$ cat src/rtl/clock_ui_pkg.sv
// rtl/clock_ui_pkg.sv - shared state encodings and timing defaults for the clock UI buttons
package clock_ui_pkg;

  typedef enum logic [2:0] {
    IDLE       = 3'd0,
    PRESS_DB   = 3'd1,
    HELD       = 3'd2,
    REPEAT     = 3'd3,
    RELEASE_DB = 3'd4
  } btn_state_t;

  localparam int DEF_TICK_DIV        = 31500;
  localparam int DEF_DEBOUNCE_MS     = 20;
  localparam int DEF_REPEAT_DELAY_MS = 500;
  localparam int DEF_REPEAT_RATE_MS  = 100;

  localparam int MS_CNT_W = 10;

  function automatic bit ms_param_ok(input int v);
    return (v >= 1) && (v <= 1023);
  endfunction

endpackage

$ cat src/rtl/ms_tick_gen.sv
// rtl/ms_tick_gen.sv - free-running prescaler, one-cycle tick every TICK_DIV clocks
module ms_tick_gen
  import clock_ui_pkg::*;
#(
  parameter int TICK_DIV = DEF_TICK_DIV
) (
  input  logic video_clk,
  input  logic reset_n,
  output logic tick
);

  localparam int CW = (TICK_DIV > 1) ? $clog2(TICK_DIV) : 1;
  localparam logic [CW-1:0] CNT_LAST = CW'(TICK_DIV - 1);

  if (TICK_DIV < 1) begin : g_bad_div
    $error("ms_tick_gen: TICK_DIV must be at least 1");
  end

  logic [CW-1:0] cnt_q, cnt_d;

  assign tick = (cnt_q == CNT_LAST);

  always_comb begin
    cnt_d = tick ? '0 : cnt_q + 1'b1;
  end

  always_ff @(posedge video_clk or negedge reset_n) begin
    if (!reset_n) begin
      cnt_q <= '0;
    end else begin
      cnt_q <= cnt_d;
    end
  end

endmodule

$ cat src/rtl/button_repeat_ctrl.sv
// rtl/button_repeat_ctrl.sv - debounced button with delayed auto-repeat increment pulses
module button_repeat_ctrl
  import clock_ui_pkg::*;
#(
  parameter int TICK_DIV        = DEF_TICK_DIV,
  parameter int DEBOUNCE_MS     = DEF_DEBOUNCE_MS,
  parameter int REPEAT_DELAY_MS = DEF_REPEAT_DELAY_MS,
  parameter int REPEAT_RATE_MS  = DEF_REPEAT_RATE_MS
) (
  input  logic video_clk,
  input  logic reset_n,
  input  logic button_in,
  input  logic repeat_en,
  output logic pulse_out,
  output logic pressed,
  output logic repeating
);

  if (!ms_param_ok(DEBOUNCE_MS) || !ms_param_ok(REPEAT_DELAY_MS) || !ms_param_ok(REPEAT_RATE_MS))
  begin : g_bad_param
    $error("button_repeat_ctrl: timing parameters must lie in 1..1023");
  end

  localparam logic [MS_CNT_W-1:0] DB_LAST    = MS_CNT_W'(DEBOUNCE_MS - 1);
  localparam logic [MS_CNT_W-1:0] DELAY_LAST = MS_CNT_W'(REPEAT_DELAY_MS - 1);
  localparam logic [MS_CNT_W-1:0] RATE_LAST  = MS_CNT_W'(REPEAT_RATE_MS - 1);

  logic                sync1_q, sync_q;
  logic                tick;
  btn_state_t          state_q, state_d;
  logic [MS_CNT_W-1:0] ms_cnt_q, ms_cnt_d;
  logic                pulse_q, pulse_d;
  logic                pressed_q, repeating_q;

  ms_tick_gen #(.TICK_DIV(TICK_DIV)) u_tick (
    .video_clk (video_clk),
    .reset_n   (reset_n),
    .tick      (tick)
  );

  // A sync=0 exit always wins over a tick arriving in the same cycle.
  always_comb begin
    state_d  = state_q;
    ms_cnt_d = ms_cnt_q;
    pulse_d  = 1'b0;
    case (state_q)
      IDLE: begin
        if (sync_q) begin
          state_d  = PRESS_DB;
          ms_cnt_d = '0;
        end
      end
      PRESS_DB: begin
        if (!sync_q) begin
          state_d  = IDLE;
          ms_cnt_d = '0;
        end else if (tick) begin
          if (ms_cnt_q == DB_LAST) begin
            state_d  = HELD;
            ms_cnt_d = '0;
            pulse_d  = 1'b1;
          end else begin
            ms_cnt_d = ms_cnt_q + 1'b1;
          end
        end
      end
      HELD: begin
        if (!sync_q) begin
          state_d  = RELEASE_DB;
          ms_cnt_d = '0;
        end else if (!repeat_en) begin
          ms_cnt_d = '0;
        end else if (tick) begin
          if (ms_cnt_q == DELAY_LAST) begin
            state_d  = REPEAT;
            ms_cnt_d = '0;
            pulse_d  = 1'b1;
          end else begin
            ms_cnt_d = ms_cnt_q + 1'b1;
          end
        end
      end
      REPEAT: begin
        if (!sync_q) begin
          state_d  = RELEASE_DB;
          ms_cnt_d = '0;
        end else if (!repeat_en) begin
          state_d  = HELD;
          ms_cnt_d = '0;
        end else if (tick) begin
          if (ms_cnt_q == RATE_LAST) begin
            ms_cnt_d = '0;
            pulse_d  = 1'b1;
          end else begin
            ms_cnt_d = ms_cnt_q + 1'b1;
          end
        end
      end
      RELEASE_DB: begin
        if (sync_q) begin
          state_d  = HELD;
          ms_cnt_d = '0;
        end else if (tick) begin
          if (ms_cnt_q == DB_LAST) begin
            state_d  = IDLE;
            ms_cnt_d = '0;
          end else begin
            ms_cnt_d = ms_cnt_q + 1'b1;
          end
        end
      end
      default: begin
        state_d  = IDLE;
        ms_cnt_d = '0;
      end
    endcase
  end

  always_ff @(posedge video_clk or negedge reset_n) begin
    if (!reset_n) begin
      sync1_q     <= 1'b0;
      sync_q      <= 1'b0;
      state_q     <= IDLE;
      ms_cnt_q    <= '0;
      pulse_q     <= 1'b0;
      pressed_q   <= 1'b0;
      repeating_q <= 1'b0;
    end else begin
      sync1_q     <= button_in;
      sync_q      <= sync1_q;
      state_q     <= state_d;
      ms_cnt_q    <= ms_cnt_d;
      pulse_q     <= pulse_d;
      pressed_q   <= (state_d == HELD) || (state_d == REPEAT) || (state_d == RELEASE_DB);
      repeating_q <= (state_d == REPEAT);
    end
  end

  assign pulse_out = pulse_q;
  assign pressed   = pressed_q;
  assign repeating = repeating_q;

endmodule

$ cat config.mk
export PLATFORM = asap7
export DESIGN_NAME = button_repeat_ctrl
export DESIGN_NICKNAME = d
export VERILOG_FILES = /design/src/rtl/clock_ui_pkg.sv /design/src/rtl/ms_tick_gen.sv /design/src/rtl/button_repeat_ctrl.sv
export SDC_FILE = /design/constraint.sdc
export NUM_CORES = 1
export LEC_CHECK = 0
export ABC_AREA = 1
export BUFFER_PORTS_ARGS = -buffer_cell BUFx4_ASAP7_75t_R
export CORE_ASPECT_RATIO = 0.5
export CORE_MARGIN = 1
export CORE_UTILIZATION = 29
export CORNER = WC
export CTS_BUF_LIST = BUFx4_ASAP7_75t_R BUFx8_ASAP7_75t_R
export DETAILED_ROUTE_END_ITERATION = 16
export PLACE_DENSITY = 0.52
export SLEW_MARGIN = 5
export SYNTH_ARGS = -nofsm -noshare
export SYNTH_HDL_FRONTEND = slang
export SYNTH_SLANG_ARGS = --single-unit
export TNS_END_PERCENT = 10
$ cat constraint.sdc
# times in ps, capacitances in fF
create_clock -name video_clk -period 650 [get_ports video_clk]
set_input_delay 0 -clock video_clk [delete_from_list [all_inputs] [get_ports video_clk]]
set_output_delay 0 -clock video_clk [all_outputs]
set_load 1 [all_outputs]
* Yosys cells after proc, flatten, opt, wreduce, memory -nomap -nowiden
Index checks and enable logic that the tools add are counted.
Operators by class: $add $sub $neg 2, eq/ne operators 14, multiplexer cells 41, reduce and logical (&&, ||, !) cells 4
Operators with widths (number):
- 10-bit two-way mux | 13
- 10-bit one-hot mux with 5 select lines | 1
- 3-bit two-way mux | 13
- 15-bit by 1-bit adder with 15-bit output (second input constant) | 1
- 15-bit == test (second input constant) | 1
- 15-bit two-way mux | 1
- 3-bit one-hot mux with 5 select lines | 1
- 3-bit by 2-bit == test with 1-bit output (second input constant) | 4
- 1-bit two-way mux | 11
- 10-bit by 1-bit adder with 10-bit output (second input constant) | 1
- 10-bit by 5-bit == test with 1-bit output (second input constant) | 1
- 10-bit by 7-bit == test with 1-bit output (second input constant) | 1
- 10-bit by 9-bit == test with 1-bit output (second input constant) | 1
- 4-bit by 3-bit inequality test with 1-bit output (second input constant) | 2
- 3-bit == test (second input constant) | 2
- 3-bit by 1-bit == test with 1-bit output (second input constant) | 1
- 3-bit zero test | 1
- 1-bit one-hot mux with 3 select lines | 1
- 3-bit AND reduction | 1
- 1-bit logical OR | 2
- 2-bit inequality test (second input constant) | 1
Storage, ports and cells: register bits after elaboration 33, input bits 4, output and inout port bits 3, word-level logic and storage cells 69

* Depth between registers and ports, before layout
Gate-level depths: netlist of the first run.
word-level depth 9, depth in mapped cells 10

* By module
Synthesis of the first run repeated with hierarchy kept, for this count alone.
Second synthesis, totals: cell total of the unflattened synthesis 278, area total of the unflattened synthesis 36.275 µm²
Modules (own cells, without submodules):
- button_repeat_ctrl | instances 1, cells each 163, area each 20.120 µm², seq. area each 6.823 µm²
- ms_tick_gen | instances 1, cells each 115, area each 16.155 µm², seq. area each 5.686 µm²

* Least setup slack after synthesis of the first run
OpenSTA, ideal clock, no wires.
path type register to register, start register u_tick.cnt_q[0], end register ms_cnt_q[7], setup time 38.1 ps, arrival time 355.0 ps, setup slack 256.9 ps, stages on the path, launching flop included 9, period minus slack after synthesis 393.1 ps, cells stage by stage DFFASRHQNx1 -> NOR2x1 -> AND2x2 -> NAND2x2 -> OAI21x1 -> NAND2x2 -> INVx4 -> AO21x1 -> OAI21x1
On the way: cells in the longest elaborated chain, start to end 4, elaborated cells on any way between the ends 8, classes of those cells 3 x eq/ne; 4 x mux; 1 x reduce/logical
Ends and longest elaborated chain:
- start, declared | RTL line ms_tick_gen.sv:19 | logic [CW-1:0] cnt_q, cnt_d;
- start signal, assigned | RTL line ms_tick_gen.sv:31 | cnt_q <= cnt_d;
- 15-bit == test * | RTL line ms_tick_gen.sv:21 | assign tick = (cnt_q == CNT_LAST);
- 10-bit two-way mux
- 10-bit two-way mux (on tied branches)
- 10-bit one-hot mux with 5 select lines
- end signal, assigned | RTL line button_repeat_ctrl.sv:132 | ms_cnt_q <= ms_cnt_d;
- end, declared | RTL line button_repeat_ctrl.sv:31 | logic [MS_CNT_W-1:0] ms_cnt_q, ms_cnt_d;
Mark *: on every way between the ends. The rest lies on a longest branch, timed or not. A chain may end at the register's enable or synchronous reset.

* Worst setup path in the final report of the first run
start register u_tick.cnt_q[12], end register ms_cnt_q[0]
Same word-level chain as after synthesis.

==> results of run 1 <==
-- cells in the final DEF, fill, tap and decap left out, drive strengths merged --
master	instances
OR3	5
BUF	17
NAND2	44
NOR2	34
DFFASRHQN	33
AND2	11
INV	47
OAI22	1
AND3	8
XNOR2	1
OA21	2
XOR2	10
AND4	3
NOR3	5
AOI21	12
OR4	1
NAND3	6
AOI211	1
AO21	9
OAI21	26
TIEHI	33
-- cells by family (layout without fill, tap and decap cells) --
family	Yosys count	after routing	synth area share (%)
XOR/XNOR	11	11	5.076
AO/OA/AOI/OAI	51	51	16.53
flip-flops	33	33	35.99
other	1	33	0.1258
buffers and inverters	47	64	7.005
AND/OR/NAND/NOR	117	117	35.28
-- registers in the layout (all words and copies together) (netlist names) --
register      cells
ms_cnt_q         10
pressed           1
pulse_out         1
repeating         1
state_q           3
sync1_q           1
sync_q            1
u_tick.cnt_q     15
-- power breakdown --
group | internal (mW) | switching, mW | leakage, nW
combinational | 0.00345 | 0.00717 | 347
sequential | 0.0289 | 0.000974 | 65.6
clock | 0.0117 | 0.0162 | 10.0
total | 0.0440 | 0.0243 | 422
-- metal layers --
layer / vias to the layer above / global-route usage (%)
M4: 13 / 1.181
M6: 0 / 0
M5: 0 / 1.468
M7: - / 0
M1: 880 / -
M2: 1187 / 10.15
M3: 51 / 8.488
-- worst max-delay path, stage by stage, from the launching register on --
cell	delay, ps
DFFASRHQNx1	125
NOR2x2	37
AND2x2	44
NAND2x2	19
OAI21x1	27
NAND2x2	40
INVx4	33
OAI21x1	44
AOI21x1	26
-- layout make-up --
type                    count  area, um2  area share (%)
multi-input cells         179      19.77           50.35
flip-flops and latches     33      12.51           31.86
inverters                  45      2.216           5.644
well taps                  56      1.633           4.159
tie cells                  33      1.443           3.676
repair buffers             12      1.050           2.674
clock buffers               5     0.5103           1.300
clock inverters             2     0.1312          0.3342
-- through the flow --
| stage | setup slack (ps) | utilization [%] |
|---|---|---|
| after floorplan | 256.9 | - |
| after global placement | 222.2 | 32.70 |
| after detailed placement | 219.8 | 32.70 |
| after CTS | 213.8 | 33.63 |
| after global routing | 197.3 | 33.63 |
| final | 217.1 | 33.63 |
-- synth_stat cells (all sizes together) (2+ instances only) --
cell type	number
AOI21	12
OA21	2
AND2	11
INV	45
NAND3	6
OAI21	26
AO21	9
BUF	2
NOR3	5
XOR2	10
DFFASRHQN	33
OR3	5
AND4	3
NOR2	34
AND3	8
NAND2	44
-- worst paths after layout --
path	cells past startpoint	startpoint	end	slack (ps)
worst max-delay path	8	u_tick.cnt_q[12]	ms_cnt_q[0]	217
worst min-delay path	4	button_in	sync1_q	9
worst max register to register	8	u_tick.cnt_q[12]	ms_cnt_q[0]	217
worst min register to register	1	sync1_q	sync_q	68
max in group asynchronous	3	reset_n	ms_cnt_q[0]	584
min in group asynchronous	3	reset_n	u_tick.cnt_q[0]	15
==> summary.txt, run 1 <==
Wirelength per Cell: 1.548 um
Input/output buffers: 6
Worst hold slack: 8.835 ps
DR pass1 iterations: 3
Final Hold Viols: 0
Via count: 2131
Detailed Place HPWL: 450.1 um
Fin nets: 313
Clock Latency Late Sink: 80 ps
WP data required: 697 ps
Fillers: 566
Die width: 17.48 um
DP Area: 38.19 um2
Core outline area: 116.8 um2
Worst-path maximum fanout: 9
TritonCTS clock tree: built
CTS max path bufs: 2
Post-synthesis cell type count: 28
Grt total ovfl: 0
Post-Route WL: 565 um
CTS Hold Bufs: 6
Postcts setup bufs: 0
Cts bufs inserted: 5
Final cell area excluding filler cells: 39.26 um2
Routability Congestion: 0.5570
Max transition margin: 29.77%
Number of placement rows: 28
Max_cap viols: 0
Area leader, netlist: DFFASRHQNx1
Slew Limit Fails: 0
Post-Place Cells: 352
M3 WL: 278 um
Ant diodes: 0
Top cell type's share of synthesized area: 35.99%
Vias in the first global route: 2078
Die area: 170.3 um2
Vias per cell: 5.838
Total power: 0.06878 mW
Max Freq: 2310 MHz
Cell count after synthesis: 260
GRT Total Usage: 4.377%
Starting DRT DRC Count: 30
H-tree Lvls: 2
Setup violators final: 0
Global-route wire length before repair: 965 um
Post-route ant nets: 0
Syn Std Cell Area: 34.76 um2
Final period util: 66.60%
Worst Path Arrival: 480 ps
# IOs: 7
M2 wire length: 246 um
Layout area overhead: 12.96%
Status: completed
Initial Utilization: 29.77%
M4 Wirelength: 26 um
Async S/R FF share, synth: 100.0%
Die Y: 9.741 um
Worst setup SP type: flop
Clock Pin Slew Worst Setup and Hold Paths: 32 ps
Static leakage: 422.2 nW
Fin crit period: 432.9 ps
Top Layer Used: M5
Primary FF master, synth: DFFASRHQNx1
Layout cell share with drive strength beyond 1: 23.95%
CTS root buf: BUFx4
Sequential fraction of the synthesis area: 35.99%
Yosys reg bits: 33
Setup tns final: 0 ps
Sink Count: 33
RSZ-0062 raised after global routing: false
Post-CTS sizing: 0
CP endpoint kind: flop
Worst Tran Pin Value: 224.7 ps
Hold Path Class: in2reg
Clk_skew: 5.766 ps
Max rail drop VDD: 0.4832 mV
Synth area leaders: DFFASRHQNx1 36%, NAND2x1 8.8%, OAI21x1 8.7%
Post-route non-filler standard cell count: 365
Synthesized area per cell: 0.1337 um2
Crit path kind: reg2reg
DRC Markers: 0
Synth Warn #: 1
Largest net degree at the start of global routing: 34
Pwr dens: 1752 nW/um2
No activity file was read; power rests on OpenSTA's default activity.
==> inputs of run 2 (changes only) <==
- ABC_AREA: 1 -> 0
- PLACE_DENSITY: 0.52 -> 0.53
- clock period: 650 -> 370 ps (I/O delays scaled with it)
==> run 2 against run 1 <==
Effect of this change: the flow now finishes with violations (setup timing); first-iteration DRC count grew 30%; synthesized cell count shrank 31%; worst setup slack lost 340 ps; utilization grew 7.2 points; maximum frequency shrank 12%; combinational power grew 25%; total power grew 76%; via count shrank 5.0%; routed wire length shrank 14%; die area shrank 19%; synthesized area shrank 23%; non-clock buffer count grew 63.
==> summary.txt, run 2 <==
Die width: 15.60 um (-11%)
Adder-cell share of the synthesized area: 0% (unchanged)
Worst Path Arrival: 546 ps (+66 ps)
Setup violators final: 26 (+26)
Sequential Power Share: 41.2% (-2.3 points)
Commonest non-fill, non-tap cell in the layout: BUFx2
DRC Markers: 0 (unchanged)
Final period util: 133.7% (+67 points)
Max Freq: 2021 MHz (-12%)
Dpl ws: -134.1 ps (-353.9 ps)
Die area: 137.3 um2 (-19%)
Wirelength per Cell: 1.442 um (-6.8%)
Layout cell share with drive strength beyond 1: 44.29% (+20 points)
Synth Warn #: 1 (unchanged)
Setup slack, reg-to-reg: -125 ps (-342 ps)
Status: finished, violations left
Worst hold slack: 10.81 ps (+1.970 ps)
Largest family of logic cells by synthesized area: simple AND/OR/NAND/NOR gates
Pwr dens: 3365 nW/um2 (+92%)
Vias per cell: 6.009 (+2.9%)
Ant diodes: 0 (unchanged)
RSZ-0062 raised after global routing: true
Sink Count: 33 (unchanged)
WHS Path Cells: 4 (unchanged)
Detailed Place HPWL: 359.3 um (-20%)
RR Endpoint: ms_cnt_q[6]
Worst Tran Pin Value: 224.0 ps (-0.6885 ps)
Cell count after synthesis: 180 (-31%)
Critical R2R Launch: u_tick.cnt_q[9]
Input/output buffers: 6 (unchanged)
Most frequent cells in the layout: 60 x BUFx2, 33 x DFFASRHQNx1, 33 x TIEHIx1, 19 x INVx1, 14 x BUFx4
GRT Total Usage: 4.728% (+0.35 points)
Clock share of power: 47.5% (+7.0 points)
Largest net degree at the start of global routing: 34 (unchanged)
Vias in the first global route: 1914 (-7.9%)
Post-Place Cells: 318 (-9.7%)
Max reg flops: 15 (unchanged)
Yosys reg bits: 33 (unchanged)
Worst setup SP type: flop
Slew Limit Fails: 0 (unchanged)
Area leader, netlist: DFFASRHQNx1
Core outline area: 87.83 um2 (-25%)
Clock Pin Slew Worst Setup and Hold Paths: 31 ps (about the same)
Simple-gate portion of the synthesized area: 24.18% (-11 points)
Sequential fraction of the synthesis area: 46.63% (+11 points)
Max transition margin: 29.99% (+0.22 points)
Layout area overhead: 33.81%
M3 WL: 232 um (-17%)
Post-synthesis cell type count: 28 (unchanged)
Grt total ovfl: 0 (unchanged)
Fin crit period: 494.8 ps (+61.83 ps)
Max_cap viols: 0 (unchanged)
Number of placement rows: 24 (-14%)
Static leakage: 436.7 nW (+3.4%)
M2 wire length: 219 um (-11%)
Cts bufs inserted: 5 (unchanged)
Synth area leaders: DFFASRHQNx1 47%, OAI21x1 5.2%, NAND2x1 4.2%
Failing checks: setup timing
Complex-gate fraction of the synthesized area: 18.26% (+1.7 points)
Post-route ant nets: 0 (unchanged)
TritonCTS clock tree: built
M4 Wirelength: 23 um (-12%)
Final Hold Viols: 0 (unchanged)
CTS max path bufs: 2 (unchanged)
Via count: 2025 (-5.0%)
XOR/XNOR Fraction of Synth Area: 5.978% (+0.90 points)
Final WS setup: -124.8 ps (-341.8 ps)
Die Y: 8.801 um (-9.6%)
Routability Congestion: 0.5105 (-8.3%)
Gate power share: 11.4% (-4.6 points)
Starting DRT DRC Count: 39 (+30%)
Clk_skew: 4.876 ps (-0.8906 ps)
Worst-path maximum fanout: 5 (-4)
Syn Std Cell Area: 26.83 um2 (-23%)
WP data required: 421 ps (-276 ps)
Int Pwr: 0.08497 mW (+93%)
Async S/R FF share, synth: 100.0% (unchanged)
Post-Route WL: 486 um (-14%)
# IOs: 7 (unchanged)
Max rail drop VDD: 1.126 mV (+130%)
Top cell type's share of synthesized area: 46.63% (+11 points)
CTS root buf: BUFx4
CP endpoint kind: flop
Largest registers: u_tick.cnt_q x15, ms_cnt_q x10, state_q x3
Most flops, register: u_tick.cnt_q
Sw Share: 29.29% (-6.1 points)
Synth top cells by count: 33 x DFFASRHQNx1, 19 x INVx1, 13 x NAND2x1
Fin nets: 292 (-6.7%)
Synthesized area per cell: 0.1490 um2 (+11%)
Clock Latency Late Sink: 79 ps (about the same)
H-tree Lvls: 2 (unchanged)
Global-route wire length before repair: 828 um (-14%)
Hold Path Class: in2reg
Most instantiated library cell after synthesis: DFFASRHQNx1
Worst-case reg-to-reg path depth: 7 (-1)
Post-route non-filler standard cell count: 337 (-7.7%)
Primary FF master, synth: DFFASRHQNx1
Hold Crit Endpoint: sync1_q
DR pass1 iterations: 2 (-1)
Sw power: 0.03538 mW (+46%)
Crit path kind: reg2reg
Hold wc startpoint: button_in
Initial Utilization: 30.54% (+0.77 points)
## run 2: what timing repair did
item | CTS | global route
pin swaps | 19 | 4
resized for setup | 8 | 1
hold buffers | 7 | 0
setup buffers | 3 | 1
endpoints found under the setup margin | 26 | 26
endpoints found under the hold margin | 35 | 0
## run 2: worst max-delay path by stage
stage                         start                to  slack [ps]  depth (start not counted)
floorplan           u_tick.cnt_q[2]  u_tick.cnt_q[14]        -164                          6
global placement    u_tick.cnt_q[9]         pulse_out        -127                          7
detailed placement  u_tick.cnt_q[8]         pulse_out        -134                          7
CTS                 u_tick.cnt_q[8]       ms_cnt_q[6]        -128                          7
global route        u_tick.cnt_q[8]       ms_cnt_q[8]        -138                          6
finish              u_tick.cnt_q[9]       ms_cnt_q[6]        -125                          7
## run 2: per-stage QoR
step	TNS (ps)	utilization, %	total power, mW	instance area (um2)
2_1_floorplan	-2424	-	0.05922	28.30
3_3_place_gp	-2307	38.78	0.06351	34.06
3_5_place_dp	-2438	38.78	0.06349	34.06
4_1_cts	-2294	40.77	0.1225	35.81
5_1_grt	-2600	40.87	0.1263	35.90
6_report	-2262	40.87	0.1208	35.90
## run 2: power groups by stage
stage / Sequential, mW / Clock (mW) / Combinational (mW)
floorplan: 0.0510 / 0 / 0.00819
detailed placement: 0.0510 / 0 / 0.0125
global placement: 0.0511 / 0 / 0.0124
finish: 0.0497 / 0.0573 / 0.0138
global route: 0.0497 / 0.0620 / 0.0147
CTS: 0.0497 / 0.0591 / 0.0138
## run 2: logic make-up after synthesis
| family | Yosys count |
|---|---|
| DFF | 33 |
| AOI/OAI and AO/OA | 42 |
| buffers and inverters | 25 |
| xor gates and xnor gates | 10 |
| other | 1 |
| and+or+nand+nor | 69 |
## run 2: cell type report
| class | instances | area, um2 |
|---|---|---|
| tie cells | 33 | 1.443 |
| flip-flops and latches | 33 | 12.51 |
| inverters | 19 | 0.8311 |
| clock buffers | 8 | 0.8165 |
| repair buffers | 75 | 5.774 |
| fillers | 467 | 51.93 |
| multi-input cells | 121 | 13.12 |
| well taps | 48 | 1.400 |
## run 2: critical path: stages, from the launching register on
cell	delay, ps
DFFASRHQNx1	95
OR2x2	44
OR5x1	70
OR5x1	94
BUFx3	43
OR5x1	68
NAND2x1	19
OA22x2	32
## run 2: layer usage
metal  global-route usage (%)  vias to the layer above  part of all wire (%)
M1                          -                      813                     -
M2                      10.98                     1151                    45
M3                      8.805                       49                    48
M4                      1.637                       12                   4.7
M5                      1.702                        0                   2.3
M6                          0                        0                     0
M7                          0                        -                     0
